===== src/rtl/phase_unwrap_scheduler.sv =====
// Round-robin scheduler sharing one phase-unwrap datapath between NCH channels.
// Samples wait in one-entry holding registers and are issued as single-cycle
// tagged strobes. Results are routed back by channel through a tag pipeline
// whose depth matches the datapath latency.
module phase_unwrap_scheduler #(
    parameter int  NCH     = 4,
    parameter int  W       = 32,
    parameter int  RW      = 16,
    parameter int  LATENCY = 7,
    parameter int  GAP     = 2,
    localparam int CW      = (NCH > 1) ? $clog2(NCH) : 1
) (
    input  logic                 clk,
    input  logic                 rst,
    input  logic                 run,
    input  logic [NCH*W-1:0]     ch_phase,
    input  logic [NCH-1:0]       ch_valid,
    output logic [NCH-1:0]       ch_ready,
    output logic signed [W-1:0]  dp_phase,
    output logic                 dp_en,
    output logic [CW-1:0]        dp_ch,
    input  logic signed [RW-1:0] dp_res,
    input  logic                 dp_res_en,
    output logic signed [RW-1:0] out_data,
    output logic [CW-1:0]        out_ch,
    output logic                 out_valid,
    output logic                 busy,
    output logic                 err_orphan,
    output logic                 err_missing
);

    typedef enum logic [1:0] {S_IDLE, S_ISSUE, S_WAIT} state_t;

    localparam logic [3:0] GAP_LOAD = 4'(GAP - 1);

    state_t                state_q, state_d;
    logic [3:0]            gap_q, gap_d;
    logic [NCH-1:0]        full_q, full_d, accept;
    logic signed [W-1:0]   hold_q [NCH];
    logic [CW-1:0]         rr_q;
    logic                  win_found;
    logic [CW-1:0]         win_ch, cand;
    logic                  grant;
    logic                  dp_en_q;
    logic signed [W-1:0]   dp_phase_q;
    logic [CW-1:0]         dp_ch_q;
    logic [LATENCY-1:0]    tag_v_q;
    logic [CW-1:0]         tag_ch_q [LATENCY];
    logic                  due_v;
    logic [CW-1:0]         due_ch;
    logic                  out_valid_q;
    logic signed [RW-1:0]  out_data_q;
    logic [CW-1:0]         out_ch_q;
    logic                  err_orphan_q, err_missing_q;

    assign accept = ch_valid & ~full_q;

    // Capture accepted samples; full_q guards the contents, so no reset is needed.
    always_ff @(posedge clk) begin
        for (int i = 0; i < NCH; i++) begin
            if (accept[i]) hold_q[i] <= ch_phase[i*W +: W];
        end
    end

    // Occupancy: set on accept, cleared in the cycle the sample is strobed out.
    always_comb begin
        full_d = full_q | accept;
        if (state_q == S_ISSUE) full_d[dp_ch_q] = 1'b0;
    end

    // Occupancy register.
    always_ff @(posedge clk) begin
        if (rst) full_q <= '0;
        else     full_q <= full_d;
    end

    // Round-robin search beginning just after the last granted channel.
    always_comb begin
        win_found = 1'b0;
        win_ch    = '0;
        cand      = '0;
        for (int k = 1; k <= NCH; k++) begin
            cand = CW'((int'(rr_q) + k) % NCH);
            if (!win_found && full_q[cand]) begin
                win_found = 1'b1;
                win_ch    = cand;
            end
        end
    end

    // FSM state register.
    always_ff @(posedge clk) begin
        if (rst) begin
            state_q <= S_IDLE;
            gap_q   <= '0;
        end else begin
            state_q <= state_d;
            gap_q   <= gap_d;
        end
    end

    // FSM next state: the IDLE decision is registered so the strobe coincides with ISSUE.
    always_comb begin
        state_d = state_q;
        gap_d   = gap_q;
        grant   = 1'b0;
        unique case (state_q)
            S_IDLE: begin
                if (run && win_found) begin
                    grant   = 1'b1;
                    state_d = S_ISSUE;
                end
            end
            S_ISSUE: begin
                if (GAP == 1) begin
                    state_d = S_IDLE;
                end else begin
                    state_d = S_WAIT;
                    gap_d   = GAP_LOAD;
                end
            end
            S_WAIT: begin
                gap_d = gap_q - 4'd1;
                if (gap_q == 4'd1) state_d = S_IDLE;
            end
            default: state_d = S_IDLE;
        endcase
    end

    // Issue register: strobe, sample and context select for the datapath.
    always_ff @(posedge clk) begin
        if (rst) begin
            dp_en_q    <= 1'b0;
            dp_phase_q <= '0;
            dp_ch_q    <= '0;
            rr_q       <= CW'(NCH - 1);
        end else begin
            dp_en_q <= grant;
            if (grant) begin
                dp_phase_q <= hold_q[win_ch];
                dp_ch_q    <= win_ch;
                rr_q       <= win_ch;
            end
        end
    end

    // Tag valid pipeline; a bubble enters whenever no strobe is issued.
    always_ff @(posedge clk) begin
        if (rst) begin
            tag_v_q <= '0;
        end else begin
            tag_v_q[0] <= dp_en_q;
            for (int i = 1; i < LATENCY; i++) tag_v_q[i] <= tag_v_q[i-1];
        end
    end

    // Tag channel pipeline; only meaningful where the matching valid bit is set.
    always_ff @(posedge clk) begin
        tag_ch_q[0] <= dp_ch_q;
        for (int i = 1; i < LATENCY; i++) tag_ch_q[i] <= tag_ch_q[i-1];
    end

    assign due_v  = tag_v_q[LATENCY-1];
    assign due_ch = tag_ch_q[LATENCY-1];

    // Match the due tag against the result strobe; mismatches raise sticky errors.
    always_ff @(posedge clk) begin
        if (rst) begin
            out_valid_q   <= 1'b0;
            out_data_q    <= '0;
            out_ch_q      <= '0;
            err_orphan_q  <= 1'b0;
            err_missing_q <= 1'b0;
        end else begin
            out_valid_q <= due_v && dp_res_en;
            if (due_v && dp_res_en) begin
                out_data_q <= dp_res;
                out_ch_q   <= due_ch;
            end
            if (!due_v && dp_res_en) err_orphan_q  <= 1'b1;
            if (due_v && !dp_res_en) err_missing_q <= 1'b1;
        end
    end

    assign ch_ready    = ~full_q;
    assign dp_en       = dp_en_q;
    assign dp_phase    = dp_phase_q;
    assign dp_ch       = dp_ch_q;
    assign out_valid   = out_valid_q;
    assign out_data    = out_data_q;
    assign out_ch      = out_ch_q;
    assign err_orphan  = err_orphan_q;
    assign err_missing = err_missing_q;
    assign busy        = (|full_q) | (|tag_v_q) | (state_q != S_IDLE);

endmodule


===== config.mk =====
export PLATFORM = ihp-sg13g2
export DESIGN_NAME = phase_unwrap_scheduler
export DESIGN_NICKNAME = d
export VERILOG_FILES = /design/src/rtl/phase_unwrap_scheduler.sv
export SDC_FILE = /design/constraint.sdc
export NUM_CORES = 1
export LEC_CHECK = 0
export BUFFER_PORTS_ARGS = -buffer_cell sg13g2_buf_2
export CAP_MARGIN = 20
export CORE_MARGIN = 25
export CORE_UTILIZATION = 49
export DETAILED_ROUTE_END_ITERATION = 7
export PLACE_DENSITY = 0.77
export SETUP_SLACK_MARGIN = 0.1
export SYNTH_ARGS = -nofsm -noshare
export SYNTH_HDL_FRONTEND = slang
export SYNTH_SLANG_ARGS = --single-unit
export TNS_END_PERCENT = 30

===== constraint.sdc =====
create_clock -name clk -period 1.2 [get_ports clk]
set_input_delay 0.3 -clock clk [delete_from_list [all_inputs] [get_ports clk]]
set_output_delay 0.3 -clock clk [all_outputs]
set_load 0.01 [all_outputs]

==> results of run 1 <==
[synthesized netlist by cell type (10+ instances only)]
cell type,count
a21oi_1,33
buf_1,24
buf_8,11
dfrbpq_1,217
inv_1,10
mux2_1,160
nand2_1,97
nand2_2,10
nand3_1,69
nand4_1,32
nor2_1,10
nor2b_1,16
o21ai_1,11
[what timing repair did]
action / in CTS / in global routing
gates resized for setup: 29 / 34
setup buffers: 12 / 12
endpoints found under the setup margin: 44 / 55
pin swaps: 8 / 39
[power groups by stage]
stage | logic [uW] | clock network [uW] | registers, uW
finish | 2250 | 5830 | 11200
global route | 2440 | 6130 | 11200
CTS | 2100 | 5880 | 11200
detailed placement | 1980 | 0 | 11300
global placement | 1940 | 0 | 11200
floorplan | 1310 | 0 | 11100
[registers in the layout, indices dropped and copies added (netlist names), 4 cells and up]
| name | flops |
|---|---|
| gap_q | 4 |
| dp_phase | 32 |
| tag_v_q | 7 |
| full_q | 4 |
| tag_ch_q | 14 |
| hold_q | 128 |
| out_data | 16 |
[kinds of logic (layout without fill, tap and decap cells)]
group	count (synthesis)	count (layout)	share of synthesized area
flip-flops	217	217	0.618
buffers and inverters	67	384	0.0566
AO/OA/AOI/OAI	47	47	0.0254
XOR/XNOR	1	1	0.000844
AND/OR/NAND/NOR	256	256	0.130
multiplexers	160	160	0.169
other	1	217	0.000422
[final cells by class]
type,count,area (um2),area share
Sequential cell,217,10600,0.458
Clock buffer,34,1430,0.0617
Inverter,10,54.4,0.00234
Clock inverter,1,5.44,0.000234
Multi-Input combinational cell,464,5640,0.243
Timing Repair Buffer,339,3870,0.167
Tie cell,217,1570,0.0678
[worst max-delay path, stage by stage, from the launching register on]
cell      delay [ns]
dfrbpq_2        0.18
buf_1           0.07
buf_2           0.07
nor2b_2         0.08
o21ai_1         0.12
nand3_1         0.17
buf_8           0.14
buf_16          0.09
buf_16          0.08
mux2_1          0.14
nand2_2         0.04
nand4_1         0.11
[layout by cell type (no fill, tap or decap)]
master and instances:
a21o_1 3, a21oi_1 33, and2_1 3, and2_2 2, and3_1 1, and3_2 1, buf_1 58, buf_16 42
buf_2 231, buf_4 12, buf_8 30, dfrbpq_1 213, dfrbpq_2 4, inv_1 11, mux2_1 160, nand2_1 93
nand2_2 14, nand2b_1 3, nand3_1 69, nand3b_1 1, nand4_1 32, nor2_1 9, nor2_2 3, nor2b_1 12
nor2b_2 5, nor4_1 2, nor4_2 1, o21ai_1 11, or2_1 3, or3_1 1, or4_1 1, tiehi 217
xnor2_1 1
[routing by layer]
metal / global-route usage / part of all wire / wire [um]
Metal2: 0.208 / 0.55 / 20200
Metal3: 0.138 / 0.44 / 16200
Metal4: 0 / 0.012 / 438
Metal5: 0 / 0 / 0
[final timing paths]
check,start,to,slack [ns],cells after the start
worst max-delay path,full_q[1],dp_phase[17],-0.22,11
worst min-delay path,dp_res[2],out_data[2],0.18,3
worst min register to register,tag_ch_q[5][0],tag_ch_q[6][0],0.19,0
worst max register to register,full_q[1],dp_phase[17],-0.22,11
[stage by stage]
| step | hold WS (ns) | total power [uW] |
|---|---|---|
| floorplan | 0.184 | 12400 |
| global placement | 0.185 | 13200 |
| detailed placement | 0.184 | 13200 |
| CTS | 0.150 | 19200 |
| global route | 0.149 | 19800 |
| finish | 0.178 | 19300 |
==> flow_summary_export.csv, run 1 <==
group,metric,value,unit
power_and_ir_drop,p_clk_frac,0.303,
global_routing,grt_pass1_wl,53.6,mm
routing,drt_first_pass_iters,4,
power_and_ir_drop,power_switching,3270,uW
logic_synthesis,syn_avg_cell_area,23.0,um2
routing,ant_nets,0,
global_routing,grt-ovfl-total,0,
clock_network,cts_root_buf,"buf_8",
power_and_ir_drop,p_sw_frac,0.170,
logic_synthesis,synth.distinct_cells,30,
worst_setup_path,required,1.36,ns
timing,min_period,1.42,ns
power_and_ir_drop,p_leak,0.898,uW
timing,rsz0062_at_grt,"true",
logic_synthesis,synth_cells,749,
power_and_ir_drop,ir_drop,9.55,mV
logic_synthesis,ys_ff_latch,217,
worst_setup_path,worst-endpoint-arrival,1.58,ns
timing,finalSetupTns,-6.33,ns
logic_synthesis,yosysWarnings,1,
logic_synthesis,seq_area_frac_synth,0.618,
global_routing,antenna_found_initial,0,
status,status,"finished with violations",
global_routing,grt_pass1_vias,7163,
power_and_ir_drop,power.share.sequential,0.580,
routing,drt_wl_total,36.8,mm
placed_design,dp_hpwl,29.0,mm
timing,fmax,704,MHz
timing,skew,0.00864,ns
finish,drive_gt1_frac,0.269,
worst_setup_path,worst-setup-path-type,"reg2reg",
timing,relSlewSlack,0.919,
routing,viasPerCell,5.14,
global_routing,grt_max_degree,9,
logic_synthesis,synth_top_area_frac,0.618,
finish,final_area,23200,um2
placed_design,dp.cells,1223,
placed_design,gp_congestion,0.534,
routing,vias,6592,
finish,diodes,0,
clock_network,cts_made_buffers,33,
clock_network,htreeDepth,2,
timing,final-setup-viol-count,35,
clock_network,cts_tree,"built",
timing,worst_slack,-0.221,ns
timing,drv_fanout,0,
die,nWellTaps,0,
logic_synthesis,ys.flop_type,"dfrbpq_1",
timing,finalHoldViolCount,0,
die,die_h,237,um
die,ioPinCount,213,
die,rows,49,
placed_design,placed_area,21000,um2
status,violations,"negative setup slack",
timing,tightest_slew,0.202,ns
min_path,hp-class,"in2reg",
finish,fillers,1608,
finish,syn2layout_area_growth,34.9,%
power_and_ir_drop,power_density,829,nW/um2
die,die-area,56400,um2
clock_network,clock-sinks,217,
clock_network,hold_buffers,0,
placed_design,port_buffers,212,
placed_design,dpl_worst_slack,-0.217,ns
worst_setup_path,cp-start-kind,"flip-flop",
worst_setup_path,critPathMaxFanout,8,
logic_synthesis,synth_top_area_cell,"dfrbpq_1",
routing,drc,0,
timing,slew_viol_final,0,
clock_network,cts_buffer_depth,3,
timing,fin_crit_sh,1.18,
global_routing,track_usage,0.0846,
power_and_ir_drop,intPower,16000,uW
worst_setup_path,cp-end-kind,"flip-flop",
finish,final_cells,1282,
logic_synthesis,netlist_area,17200,um2
finish,final_util,0.671,
clock_network,clk_pin_slew,0.03,ns
finish,final_nets,1434,
logic_synthesis,netlist_top_cells_area,"dfrbpq_1 (62%), mux2_1 (17%), nand2_1 (4.1%)",
routing,initialDrtViolationCount,292,
die,initial_utilization,0.498,
power_and_ir_drop,power_frac_comb,0.117,
routing,wl_per_cell,28.7,um
clock_network,clkLatencyLatePin,0.30,ns
job,drv_cap,0,
die,die_w,237,um
die,core,34600,um2
(Power assumes the default switching activity.)
==> run 2: changes to the inputs <==
--- a/config.mk
+++ b/config.mk
@@ -8,9 +8,9 @@
 export BUFFER_PORTS_ARGS = -buffer_cell sg13g2_buf_2
 export CAP_MARGIN = 20
 export CORE_MARGIN = 25
-export CORE_UTILIZATION = 49
+export CORE_UTILIZATION = 59
 export DETAILED_ROUTE_END_ITERATION = 7
-export PLACE_DENSITY = 0.77
+export PLACE_DENSITY = 0.88
 export SETUP_SLACK_MARGIN = 0.1
 export SYNTH_ARGS = -nofsm -noshare
 export SYNTH_HDL_FRONTEND = slang
==> constraint.sdc (replaced) <==
create_clock -name clk -period 1.8 [get_ports clk]
set_input_delay 0.45 -clock clk [delete_from_list [all_inputs] [get_ports clk]]
set_output_delay 0.45 -clock clk [all_outputs]
set_load 0.01 [all_outputs]
==> run 2 against run 1 <==
The run now ends clean. First-iteration DRC count down 9.2%. Critical path depth down 7. Register-to-register slack better by 0.46 ns. Non-clock buffer count down 45. Combinational power down 46%. Flip-flop and latch count unchanged. Highest routed layer unchanged. Via count up 1.1%. Design area down 5.9%.
==> flow_summary_export.csv, run 2 (synthesis gave the netlist of run 1 again) <==
group,metric,value,unit
worst_setup_path,required,1.35,ns
finish,syn2layout_area_growth,27.0,%
routing,vias,6662,
worst_setup_path,critPathMaxFanout,7,
power_and_ir_drop,power_density,574,nW/um2
power_and_ir_drop,p_leak,0.562,uW
clock_network,clkLatencyLatePin,0.30,ns
global_routing,grt_pass1_vias,7139,
timing,hold-worst-slack,0.191,ns
finish,layout_common_cells,"buf_2 (222), dfrbpq_1 (217), tiehi (217)",
die,ioPinCount,213,
finish,final_area,21900,um2
power_and_ir_drop,p_clk_frac,0.308,
routing,drc,0,
finish,final_nets,1389,
worst_setup_path,cp-start-kind,"flip-flop",
power_and_ir_drop,intPower,10400,uW
clock_network,post_cts.repair.setup_buffers,0,
routing,viasPerCell,5.39,
die,nWellTaps,0,
worst_setup_path,worst-setup-path-type,"reg2out",
die,rows,44,
timing,drv_fanout,0,
power_and_ir_drop,p_sw_frac,0.171,
timing,tightest_slew,0.306,ns
timing,finalHoldViolCount,0,
routing,wl_metal3,16.0,mm
routing,initialDrtViolationCount,265,
placed_design,gp_congestion,0.557,
die,core,28300,um2
power_and_ir_drop,power.share.sequential,0.594,
die,die_h,221,um
timing,fmax,629,MHz
finish,fillers,1110,
clock_network,cts_made_buffers,33,
worst_setup_path,slowest_delay,0.26,ns
die,initial_utilization,0.609,
global_routing,grt_pass1_wl,53.7,mm
finish,layout.cells.most_common,"buf_2",
die,die-area,48700,um2
global_routing,track_usage,0.0983,
routing,drt_first_pass_iters,5,
worst_setup_path,cp-end-kind,"output port",
clock_network,cts_buffer_depth,3,
timing,final-setup-viol-count,0,
routing,drt_wl_total,36.8,mm
power_and_ir_drop,ir_drop,11.9,mV
worst_setup_path,slowest_stage,"or4_1",
job,drv_cap,0,
clock_network,htreeDepth,2,
worst_setup_path,r2r_setup_slack,0.24,ns
clock_network,cts_tree,"built",
clock_network,cts_root_buf,"buf_8",
power_and_ir_drop,power_frac_comb,0.097,
placed_design,port_buffers,212,
routing,wl_metal4,894,um
timing,min_period,1.59,ns
finish,regMostFlops,"hold_q",
finish,diodes,0,
worst_setup_path,worst-endpoint-arrival,1.14,ns
routing,wl_per_cell,29.7,um
clock_network,clock-sinks,217,
timing,rsz0062_at_grt,"false",
timing,fin_crit_sh,0.883,
global_routing,antenna_found_initial,0,
finish,drive_gt1_frac,0.221,
die,die_w,221,um
timing,relSlewSlack,0.878,
worst_setup_path,crit_path_cell_trace,"or4_1 > nor4_1 > nand3_1 > buf_2",
clock_network,clk_pin_slew,0.03,ns
routing,metal2Wirelength,19.9,mm
finish,final_util,0.773,
power_and_ir_drop,power_switching,2150,uW
timing,skew,0.00530,ns
placed_design,dp_hpwl,29.6,mm
timing,finalSetupTns,0,ns
finish,largest_reg_flops,128,
status,status,"finished, final reports clean",
timing,slew_viol_final,0,
min_path,hp-class,"reg2reg",
global_routing,grt_max_degree,9,
routing,ant_nets,0,
placed_design,placed_area,20400,um2
power_and_ir_drop,power,12500,uW
global_routing,grt-ovfl-total,0,
## run 2: cell count changes in the layout (fill, tap and decap cells not counted), sizes merged
cell,change
buf,-45
## run 2: cell type report
type | instances | area (um2) | share of cell area
timing repair buffer | 294 | 2560 | 0.117
tie | 217 | 1570 | 0.0721
clock buffer | 34 | 1430 | 0.0656
inverter | 10 | 54.4 | 0.00249
multi-input combinational | 464 | 5590 | 0.256
sequential | 217 | 10600 | 0.487
clock inverter | 1 | 5.44 | 0.000249
## run 2: through the flow
stage | std cells | worst slack [ns]
final | 1237 | 0.210
after detailed placement | 1202 | 0.210
after CTS | 1237 | 0.218
after global placement | 1202 | 0.274
after floorplan | 965 | 0.570
after global routing | 1237 | 0.126
## run 2: power groups by stage
| stage | combinational [uW] | clock (uW) | sequential (uW) |
|---|---|---|---|
| floorplan | 873 | 0 | 7420 |
| global placement | 1170 | 0 | 7480 |
| detailed placement | 1210 | 0 | 7500 |
| CTS | 1220 | 3900 | 7450 |
| global route | 1330 | 4060 | 7500 |
| finish | 1220 | 3870 | 7450 |
## run 2: timing repair
item / CTS / global route
hold buffers: 0 / 0
gates resized for setup: 0 / 1
endpoints found under the setup margin: 0 / 1
## run 2: final timing paths
path	from	to	cells after the start
worst max-delay path	full_q[2]	busy	4
worst min-delay path	tag_ch_q[0][1]	tag_ch_q[1][1]	0
worst max register to register	full_q[1]	dp_phase[3]	8
worst min register to register	tag_ch_q[0][1]	tag_ch_q[1][1]	0
## run 2: critical path: cells and delay by family (launching register included)
kind / cells / cell delay [ns]
buffers and inverters: 1 / 0.11
flip-flops: 1 / 0.22
AND/OR/NAND/NOR: 3 / 0.51
## run 2: per-layer routing
metal,part of all wire,up-vias,track usage
Metal5,0,-,0
Metal3,0.44,141,0.153
Metal1,-,3533,-
Metal4,0.024,0,0
Metal2,0.54,2988,0.251
